### config.mk
export PLATFORM = ihp-sg13g2
export DESIGN_NAME = id_stage
export DESIGN_NICKNAME = d
export VERILOG_FILES = /design/src/rtl/mips_defs.sv /design/src/rtl/grf.sv /design/src/rtl/id_stage.sv
export SDC_FILE = /design/constraint.sdc
export NUM_CORES = 2
export LEC_CHECK = 0
export ABC_AREA = 1
export BUFFER_PORTS_ARGS = -buffer_cell sg13g2_buf_4
export CAP_MARGIN = 20
export CORE_AREA = 25 25 572 411
export DETAILED_ROUTE_END_ITERATION = 12
export DIE_AREA = 0 0 597 436
export GPL_ROUTABILITY_DRIVEN = 0
export PLACE_DENSITY = 0.82
export SETUP_SLACK_MARGIN = 0.15
export SYNTH_ARGS = -nofsm -noshare
export SYNTH_HDL_FRONTEND = slang
export SYNTH_SLANG_ARGS = --single-unit
### constraint.sdc
create_clock -name clk -period 4.1 [get_ports clk]
set_input_delay 0.41 -clock clk [delete_from_list [all_inputs] [get_ports clk]]
set_output_delay 0.41 -clock clk [all_outputs]
set_load 0.02 [all_outputs]
### src/rtl/mips_defs.sv
// mips_defs: opcode/funct encodings, reset PC and field widths shared by the decode stage.
package mips_defs;
  localparam int OP_W = 6;
  localparam int FN_W = 6;
  localparam int REG_W = 5;
  localparam int IMM_W = 16;
  localparam int IDX_W = 26;
  localparam int NUM_REGS = 32;
  localparam logic [OP_W-1:0] OP_SPECIAL = 6'b000000;
  localparam logic [OP_W-1:0] OP_J = 6'b000010;
  localparam logic [OP_W-1:0] OP_JAL = 6'b000011;
  localparam logic [OP_W-1:0] OP_BEQ = 6'b000100;
  localparam logic [OP_W-1:0] OP_BNE = 6'b000101;
  localparam logic [FN_W-1:0] FN_JR = 6'b001000;
  localparam logic [31:0] RESET_PC = 32'h0000_3000;
endpackage

### src/rtl/grf.sv
// grf: 32x32 register file, sync active-low clear, one write port, two write-through read ports.
module grf #(
  parameter int NUM_REGS = 32
) (
  input  logic        clk,
  input  logic        reset,
  input  logic        we,
  input  logic [4:0]  wa,
  input  logic [31:0] wd,
  input  logic [4:0]  ra1,
  input  logic [4:0]  ra2,
  output logic [31:0] rd1,
  output logic [31:0] rd2
);
  logic [31:0] regs_q [NUM_REGS];
  always_ff @(posedge clk) begin
    if (!reset) begin
      for (int i = 0; i < NUM_REGS; i++) regs_q[i] <= '0;
    end else if (we && wa != '0) begin
      regs_q[wa] <= wd;
    end
  end
  // reg 0 is never written, so it always reads 0 from the array
  assign rd1 = (we && wa == ra1 && ra1 != '0) ? wd : regs_q[ra1];
  assign rd2 = (we && wa == ra2 && ra2 != '0) ? wd : regs_q[ra2];
endmodule

### src/rtl/id_stage.sv
// id_stage: MIPS decode stage - IF/ID register, GRF with MEM forwarding, branch/jump next-PC resolution.
module id_stage #(
  parameter logic [31:0] RESET_PC = mips_defs::RESET_PC,
  parameter int NUM_REGS = 32
) (
  input  logic        clk,
  input  logic        reset,
  input  logic        stall,
  input  logic [31:0] f_instr,
  input  logic [31:0] f_pc,
  input  logic        w_we,
  input  logic [4:0]  w_addr,
  input  logic [31:0] w_data,
  input  logic        m_fwd_we,
  input  logic [4:0]  m_fwd_addr,
  input  logic [31:0] m_fwd_data,
  output logic [31:0] d_instr,
  output logic [31:0] d_pc,
  output logic [31:0] d_rs_data,
  output logic [31:0] d_rt_data,
  output logic [31:0] next_pc
);
  import mips_defs::*;
  logic [31:0] instr_q, instr_d, pc_q, pc_d;
  logic [31:0] grf_rs, grf_rt, base, br_tgt;
  logic [REG_W-1:0] rs, rt;
  logic [OP_W-1:0] op;
  logic [FN_W-1:0] fn;
  logic [IMM_W-1:0] imm;
  logic taken;
  always_comb begin
    instr_d = !reset ? '0 : stall ? instr_q : f_instr;
    pc_d = !reset ? RESET_PC : stall ? pc_q : f_pc;
  end
  always_ff @(posedge clk) begin
    instr_q <= instr_d;
    pc_q <= pc_d;
  end
  assign d_instr = instr_q;
  assign d_pc = pc_q;
  assign op = instr_q[31:26];
  assign rs = instr_q[25:21];
  assign rt = instr_q[20:16];
  assign imm = instr_q[15:0];
  assign fn = instr_q[5:0];
  grf #(.NUM_REGS(NUM_REGS)) u_grf (
    .clk(clk), .reset(reset), .we(w_we), .wa(w_addr), .wd(w_data),
    .ra1(rs), .ra2(rt), .rd1(grf_rs), .rd2(grf_rt)
  );
  // MEM result is younger than WB, so it wins when both target the same reg
  assign d_rs_data = rs == '0 ? '0 : (m_fwd_we && m_fwd_addr == rs) ? m_fwd_data : grf_rs;
  assign d_rt_data = rt == '0 ? '0 : (m_fwd_we && m_fwd_addr == rt) ? m_fwd_data : grf_rt;
  assign base = pc_q + 32'd4;
  assign br_tgt = base + {{14{imm[15]}}, imm, 2'b00};
  assign taken = (op == OP_BEQ && d_rs_data == d_rt_data) || (op == OP_BNE && d_rs_data != d_rt_data);
  always_comb begin
    next_pc = taken ? br_tgt :
              (op == OP_J || op == OP_JAL) ? {base[31:28], instr_q[IDX_W-1:0], 2'b00} :
              (op == OP_SPECIAL && fn == FN_JR) ? d_rs_data :
              f_pc + 32'd4;
  end
endmodule

### ihp-sg13g2_excerpts/config.mk
# From ihp-sg13g2/config.mk (excerpt)
# The design's config.mk overrides what is set with ?=.
export DONT_USE_CELLS += \
sg13g2_lgcp_1 \
sg13g2_sighold \
sg13g2_slgcp_1 \
sg13g2_dfrbp_2
export CORE_MARGIN ?= 17.5
export PLACE_DENSITY ?= 0.65
export MIN_ROUTING_LAYER    ?= Metal2
export MAX_ROUTING_LAYER    ?= Metal5
### ihp-sg13g2_excerpts/tech.lef
# From ihp-sg13g2/lef/sg13g2_tech.lef (excerpt)
LAYER Metal2
  TYPE ROUTING ;
  DIRECTION VERTICAL ;
  PITCH 0.48 ;
  WIDTH 0.20 ;
END Metal2
LAYER Metal3
  TYPE ROUTING ;
  DIRECTION HORIZONTAL ;
  PITCH 0.42 ;
  WIDTH 0.20 ;
END Metal3
LAYER Metal4
  TYPE ROUTING ;
  DIRECTION VERTICAL ;
  PITCH 0.48 ;
  WIDTH 0.20 ;
END Metal4
LAYER Metal5
  TYPE ROUTING ;
  DIRECTION HORIZONTAL ;
  PITCH 0.42 ;
  WIDTH 0.20 ;
END Metal5
# From ihp-sg13g2/lef/sg13g2_stdcell.lef (excerpt)
SITE CoreSite
  CLASS CORE ;
  SIZE 0.48 BY 3.78 ;
END CoreSite
### ihp-sg13g2_excerpts/setRC.tcl
# From ihp-sg13g2/setRC.tcl (excerpt)
# kohm/um and pF/um, for estimates until the routed wires are extracted.
set_layer_rc -layer Metal2 -resistance 2.53519E-03 -capacitance 1.69121E-04
set_layer_rc -layer Metal3 -resistance 1.54329E-03 -capacitance 1.82832E-04
set_layer_rc -layer Metal4 -resistance 6.31424E-04 -capacitance 1.66454E-04
set_layer_rc -layer Metal5 -resistance 6.84051E-04 -capacitance 8.57431E-05
set_wire_rc -signal -resistance 2.07259E-03 -capacitance 1.73072E-04
set_wire_rc -clock -resistance 2.48603E-03 -capacitance 1.44812E-04
### ihp-sg13g2_excerpts/cells.lib
/* An excerpt, not the whole library; the values are those that the flow read. It holds, for a
   selection of cell families, the type with the most total area after synthesis. It also covers
   part of the worst setup path after synthesis. Some of that path's arcs have their delay table, in
   full. Other cells, attributes and tables are omitted. */
/* ihp-sg13g2/lib/sg13g2_stdcell_typ_1p20V_25C.lib */
library (sg13g2_stdcell_typ_1p20V_25C) {
  delay_model : table_lookup;
  capacitive_load_unit (1,pf);
  leakage_power_unit : "1pW";
  time_unit : "1ns";
  voltage_unit : "1V";
  nom_temperature : 25;
  nom_voltage : 1.2;
  operating_conditions (sg13g2_stdcell_typ_1p20V_25C) {
    process : 1;
    temperature : 25;
    voltage : 1.2;
  }
  lu_table_template (TIMING_DELAY_7x7ds1) {
    variable_1 : input_net_transition;
    variable_2 : total_output_net_capacitance;
  }
  cell (sg13g2_a21oi_1) {
    area : 9.072;
    cell_leakage_power : 114.477;
    pin (Y) {
      direction : "output";
      function : "!((A1*A2)+B1)";
    }
    pin (A1) {
      direction : "input";
      capacitance : 0.00301392;
    }
    pin (A2) {
      direction : "input";
      capacitance : 0.00304949;
    }
    pin (B1) {
      direction : "input";
      capacitance : 0.00287829;
    }
  }
  cell (sg13g2_dfrbpq_1) {
    area : 48.9888;
    cell_leakage_power : 510.516;
    pin (Q) {
      direction : "output";
      function : "IQ";
    }
    pin (CLK) {
      direction : "input";
      capacitance : 0.00276968;
    }
    pin (D) {
      direction : "input";
      capacitance : 0.00141962;
    }
    pin (RESET_B) {
      direction : "input";
      capacitance : 0.00508666;
    }
    ff (IQ,IQN) {
      clear : "RESET_B'";
      clocked_on : "CLK";
      next_state : "D";
    }
  }
  cell (sg13g2_nand2_1) {
    area : 7.2576;
    cell_leakage_power : 81.2456;
    pin (Y) {
      direction : "output";
      function : "!(A*B)";
    }
    pin (A) {
      direction : "input";
      capacitance : 0.00288593;
    }
    pin (B) {
      direction : "input";
      capacitance : 0.00297812;
    }
  }
  cell (sg13g2_nand2_2) {
    area : 10.8864;
    pin (Y) {
      direction : "output";
      function : "!(A*B)";
      timing () {
        related_pin : "A";
        timing_sense : negative_unate;
        timing_type : combinational;
        cell_fall (TIMING_DELAY_7x7ds1) {
          index_1 ("0.0186, 0.0966, 0.174, 0.3294, 0.6408, 1.263, 2.5074");
          index_2 ("0.001, 0.0468, 0.078, 0.1296, 0.216, 0.36, 0.6");
          values ( \
            "0.027759, 0.128487, 0.194985, 0.3049, 0.488909, 0.795165, 1.30555", \
            "0.0486642, 0.169885, 0.237191, 0.347275, 0.531201, 0.837848, 1.34838", \
            "0.0604594, 0.205843, 0.277278, 0.388975, 0.572965, 0.879277, 1.39052", \
            "0.0763355, 0.262417, 0.345925, 0.467489, 0.655471, 0.962134, 1.4726", \
            "0.099341, 0.346731, 0.452737, 0.598365, 0.809961, 1.12933, 1.64114", \
            "0.131764, 0.467953, 0.607116, 0.796369, 1.05556, 1.42464, 1.97195", \
            "0.178595, 0.631576, 0.82412, 1.07624, 1.41814, 1.88283, 2.53313" \
          );
        }
      }
    }
    pin (A) {
      direction : "input";
      capacitance : 0.00559162;
    }
    pin (B) {
      direction : "input";
      capacitance : 0.00571313;
    }
  }
  cell (sg13g2_nor2_2) {
    area : 10.8864;
    pin (Y) {
      direction : "output";
      function : "!(A+B)";
      timing () {
        related_pin : "B";
        timing_sense : negative_unate;
        timing_type : combinational;
        cell_rise (TIMING_DELAY_7x7ds1) {
          index_1 ("0.0186, 0.0966, 0.174, 0.3294, 0.6408, 1.263, 2.5074");
          index_2 ("0.001, 0.0234, 0.039, 0.0648, 0.108, 0.18, 0.3");
          values ( \
            "0.0310609, 0.0993172, 0.144975, 0.219761, 0.344584, 0.552478, 0.899323", \
            "0.0515849, 0.133242, 0.179925, 0.255235, 0.380412, 0.588677, 0.935714", \
            "0.062146, 0.161613, 0.212425, 0.289809, 0.415365, 0.623506, 0.970105", \
            "0.0767924, 0.204997, 0.266687, 0.354271, 0.486423, 0.696637, 1.04305", \
            "0.0960221, 0.26652, 0.346924, 0.456857, 0.612191, 0.839146, 1.19266", \
            "0.121341, 0.34647, 0.454533, 0.599503, 0.797765, 1.07213, 1.46405", \
            "0.153764, 0.45101, 0.594452, 0.790402, 1.05603, 1.41106, 1.90204" \
          );
        }
      }
    }
    pin (A) {
      direction : "input";
      capacitance : 0.00580332;
    }
    pin (B) {
      direction : "input";
      capacitance : 0.00560432;
    }
  }
  cell (sg13g2_o21ai_1) {
    area : 9.072;
    cell_leakage_power : 126.64;
    pin (Y) {
      direction : "output";
      function : "!((A1+A2)*B1)";
    }
    pin (A1) {
      direction : "input";
      capacitance : 0.00337155;
    }
    pin (A2) {
      direction : "input";
      capacitance : 0.0033406;
    }
    pin (B1) {
      direction : "input";
      capacitance : 0.00320963;
    }
  }
}
==> Use of the excerpt's cells after synthesis <==
{ "synth_cell_usage": {"columns": ["lib_cell", "n", "area_um2"], "rows": [
  ["dfrbpq_1", 1066, 52222.1],
  ["o21ai_1", 1967, 17844.6],
  ["nand2_1", 1400, 10160.6],
  ["a21oi_1", 1095, 9933.8],
  ["nor2_2", 15, 163.3],
  ["nand2_2", 14, 152.4],
  ["types not in the excerpt (29)", 2897, 23937.2],
  ["total", 8454, 114414.1]
]} }

==> Cell delays on the worst setup path before layout <==
No wires, ideal clock.
{ "synth_launch": {"kind": "input to output", "port_arrival_ns": 0.4100} }
{ "synth_arcs": {"columns": ["lib_cell", "pins", "edges", "in_slew_ns", "fanout", "output_load_pF", "arc_delay_ns"], "rows": [
  ["buf_8", "A->X", "rise->rise", 0.0000, 4, 0.0152, 0.0524],
  ["nand2_1", "A->Y", "rise->fall", 0.0203, 2, 0.0083, 0.0614],
  ["nor2_2", "B->Y", "fall->rise", 0.0587, 2, 0.0080, 0.0652],
  ["inv_1", "A->Y", "rise->fall", 0.0576, 2, 0.0058, 0.0436],
  ["nor2b_1", "A->Y", "fall->rise", 0.0314, 2, 0.0087, 0.0853],
  ["nand2_2", "A->Y", "rise->fall", 0.0913, 3, 0.0135, 0.0800],
  ["nor2_2", "B->Y", "fall->rise", 0.0634, 2, 0.0059, 0.0595],
  ["inv_1", "A->Y", "rise->fall", 0.0504, 1, 0.0055, 0.0404],
  ["nor2_2", "B->Y", "fall->rise", 0.0292, 3, 0.0110, 0.0651],
  ["inv_1", "A->Y", "rise->fall", 0.0645, 1, 0.0028, 0.0371],
  ["nor2_1", "B->Y", "fall->rise", 0.0243, 2, 0.0080, 0.0790],
  ["inv_1", "A->Y", "rise->fall", 0.0846, 1, 0.0055, 0.0514],
  ["[10 not listed]", null, null, null, null, null, null],
  ["nor2b_1", "A->Y", "fall->rise", 0.0598, 2, 0.0108, 0.1083],
  ["nand2_2", "A->Y", "rise->fall", 0.1118, 3, 0.0111, 0.0787],
  ["nor3_2", "C->Y", "fall->rise", 0.0603, 3, 0.0144, 0.1201],
  ["nand2_2", "A->Y", "rise->fall", 0.1296, 3, 0.0107, 0.0816],
  ["nor3_1", "C->Y", "fall->rise", 0.0621, 3, 0.0110, 0.1593],
  ["nand3_1", "A->Y", "rise->fall", 0.1773, 2, 0.0105, 0.1573],
  ["nor2_2", "B->Y", "fall->rise", 0.1319, 2, 0.0080, 0.0846],
  ["nand2_1", "A->Y", "rise->fall", 0.0700, 1, 0.0050, 0.0644],
  ["xor2_1", "B->X", "fall->rise", 0.0499, 1, 0.0030, 0.0729],
  ["a21oi_1", "A1->Y", "rise->fall", 0.0530, 1, 0.0032, 0.0620],
  ["o21ai_1", "A2->Y", "fall->rise", 0.0451, 1, 0.0060, 0.1038],
  ["nand2_2", "B->Y", "rise->fall", 0.0980, 1, 0.0200, 0.1045]
]} }
{ "synth_path_end": {"arrival_ns": 3.1085, "t_required_ns": 3.6900, "setup_slack_ns": 0.5815} }

==> flow_summary.ini <==
[worst_hold_path]
worstHoldStart = reset
whs_path_depth = 3
holdPathEnd = d_pc[0]
worstHoldPathType = in2reg

[synth]
synth_area_mm2 = 0.114
yosysWarningCount = 1
synth.largest_area_cell = dfrbpq_1
synth_cell_types = 35
synthTopCellsByCount = o21ai_1 (1967), nand2_1 (1400), a21oi_1 (1095)
seq_area_frac_synth_pct = 45.6
synth_area_leaders = dfrbpq_1 (46%), o21ai_1 (16%), nand2_1 (8.9%), a21oi_1 (8.7%), buf_1 (5.4%)
syn_avg_cell_area_um2 = 13.5
ys.flop_type = dfrbpq_1
syn_inst = 8454
synth-seq-cells = 1066
yosysMostFrequentCell = o21ai_1
netlist.area_leader.share_pct = 45.6

[floorplan]
io_pins = 303
design.die.area_mm2 = 0.260
die_y_um = 436
die_x_um = 597
taps = 0
start_util_pct = 54.9
core_region_area_mm2 = 0.209
placementRows = 101

[final_layout]
drive_above_1_share_pct = 10.4
final_area_mm2 = 0.143
nNetsFinal = 10700
num-fill-cells = 9492
area_growth_pct = 25.3

[route]
num_vias = 77500
drtPass1Iterations = 7
drc_errors = 0
viasPerCell = 7.30
wl_per_cell_um = 41.3
drtAntennaViolNets = 0
drt-total-wl_mm = 438
drt-initial-drc-count = 10900

[critical_path]
crit_top_cell = buf_1
rr_startpoint = d_instr[21]
endpoint_kind = output port
reg2reg_depth = 2
slowest_stage = a221oi_1
cpLargestDelayFamily = buffers and inverters
required_ps = 3690
cp-start-kind = flip-flop
crit_path_start = d_instr[16]
path_max_fanout = 8
arrival_ps = 3990
timing.reg2reg.setup_slack_ps = 3210
path_class = reg2out
crit_buf_inv = 29
cpPeakStageDelay_ps = 250

[cts]
hold_buffers = 0
path_clk_slew_ps = 30
cts-root-buf = buf_16
cts_tree = built
cts_buffers = 183
cts.sinks = 1066
htreeDepth = 5
clock_path_buffers = 4
clock_latency_ps = 430

[power_and_ir_drop]
p_leak_nw = 5120
total_power_w = 0.0283
vdd_ir_drop_max_mv = 7.66
p_per_area_mw_per_mm2 = 197

[sta]
hold_violations = 0
drv_fanout = 2
slew_viol_final = 0
setup_viol = 34
period_share_pct = 107
max_freq_ghz = 0.227
setup_ws_ps = -298
finalSetupTns_ps = -6350
worstMarginPinSlew_ps = 1320
max-slew-margin-rel_pct = 47.4
hold_ws_ps = 178
period_minus_slack_ps = 4400
finalClockSkew_ps = 8.90
rsz0062_at_grt = yes

[global_route]
grt_util_metal3_pct = 33.8
antenna_found_initial = 0
grt_max_degree = 17
overflow = 0
grt_pass1_wl_mm = 596
grt_pass1_vias = 69500
use_metal2_pct = 41.2
grt_use_metal4_pct = 6.00
grt-busiest-layer = Metal2
grtUsageTotal_pct = 20.5

[place]
port_buffers = 302
post-dp-hpwl_mm = 327
place_area_mm2 = 0.129

[outcome]
status = complete, but fails checks
violations = max-fanout violations, negative setup slack

[job]
drv_cap = 0
cell families after synthesis:
kind of cell              after synthesis  synth area share, %
AOI/OAI and AO/OA                    3348                 27.5
other                                   1              0.00634
muxes                                   3               0.0476
DFF                                  1066                 45.6
and+or+nand+nor                      2361                 16.3
xor gates and xnor gates              113                 1.43
buffers and inverters                1562                 9.10
worst max path at each step:
stage                          to  slack [ps]  depth (start not counted)
global route          next_pc[30]        -470                         34
finish              d_rt_data[13]        -300                         34
global placement      next_pc[23]         -90                         23
floorplan             next_pc[31]         580                         34
CTS                   next_pc[30]        -100                         30
detailed placement     next_pc[8]        -190                         21
metrics by stage:
step / worst slack [ps] / instances / util [%]
2_1_floorplan: 582 / 9519 / -
3_3_place_gp: -88.3 / 10200 / 62.0
3_5_place_dp: -186 / 10200 / 62.0
4_1_cts: -104 / 10500 / 67.7
5_1_grt: -466 / 10600 / 68.8
6_report: -298 / 10600 / 68.8
routing by layer:
| layer | routed length (um) | part of all wire (%) |
|---|---|---|
| Metal2 | 154000 | 35 |
| Metal3 | 191000 | 44 |
| Metal4 | 76000 | 17 |
| Metal5 | 16900 | 3.9 |
cell usage in the layout, fill, tap and decap left out, types with 115 or more instances in the layout:
master / count
a21oi_1: 1067
buf_1: 1040
dfrbpq_1: 1051
tiehi: 1066
nand3_1: 321
nand2_1: 1358
buf_16: 218
nor2_1: 281
a221oi_1: 115
buf_4: 379
buf_2: 234
o21ai_1: 1967
inv_1: 661
final cells by class:
| class | count | area (um2) | share of cell area, % |
|---|---|---|---|
| Multi-Input combinational cell | 5825 | 52300 | 36.5 |
| Sequential cell | 1066 | 52200 | 36.4 |
| Timing Repair Buffer | 1772 | 18600 | 13.0 |
| Clock buffer | 190 | 8620 | 6.01 |
| Tie cell | 1066 | 7740 | 5.40 |
| Inverter | 690 | 3900 | 2.72 |
| Antenna cell | 3 | 16.3 | 0.0114 |
worst register-to-register path: stages, from the launching register on:
cell and delay (ps):
dfrbpq_2 250, inv_1 130, a21oi_1 300
what timing repair did:
| item | in CTS | in global routing |
|---|---|---|
| endpoints found under the hold margin | 0 | 0 |
| pin swaps | 117 | 127 |
| endpoints found under the setup margin | 32 | 35 |
| gates cloned | 0 | 0 |
| setup buffers | 173 | 78 |
| resized for setup | 389 | 276 |
registers in the layout, indices dropped and copies added (netlist names), named ones only:
name / cells
u_grf.regs_q: 992
d_instr: 32
d_pc: 32
where the power goes:
part | total (W) | internal, W | switching [W]
logic | 0.00369 | 0.00119 | 0.00250
registers | 0.0143 | 0.0142 | 0.0000859
clock network | 0.0103 | 0.00675 | 0.00351
No activity file was read; power rests on OpenSTA's default activity.
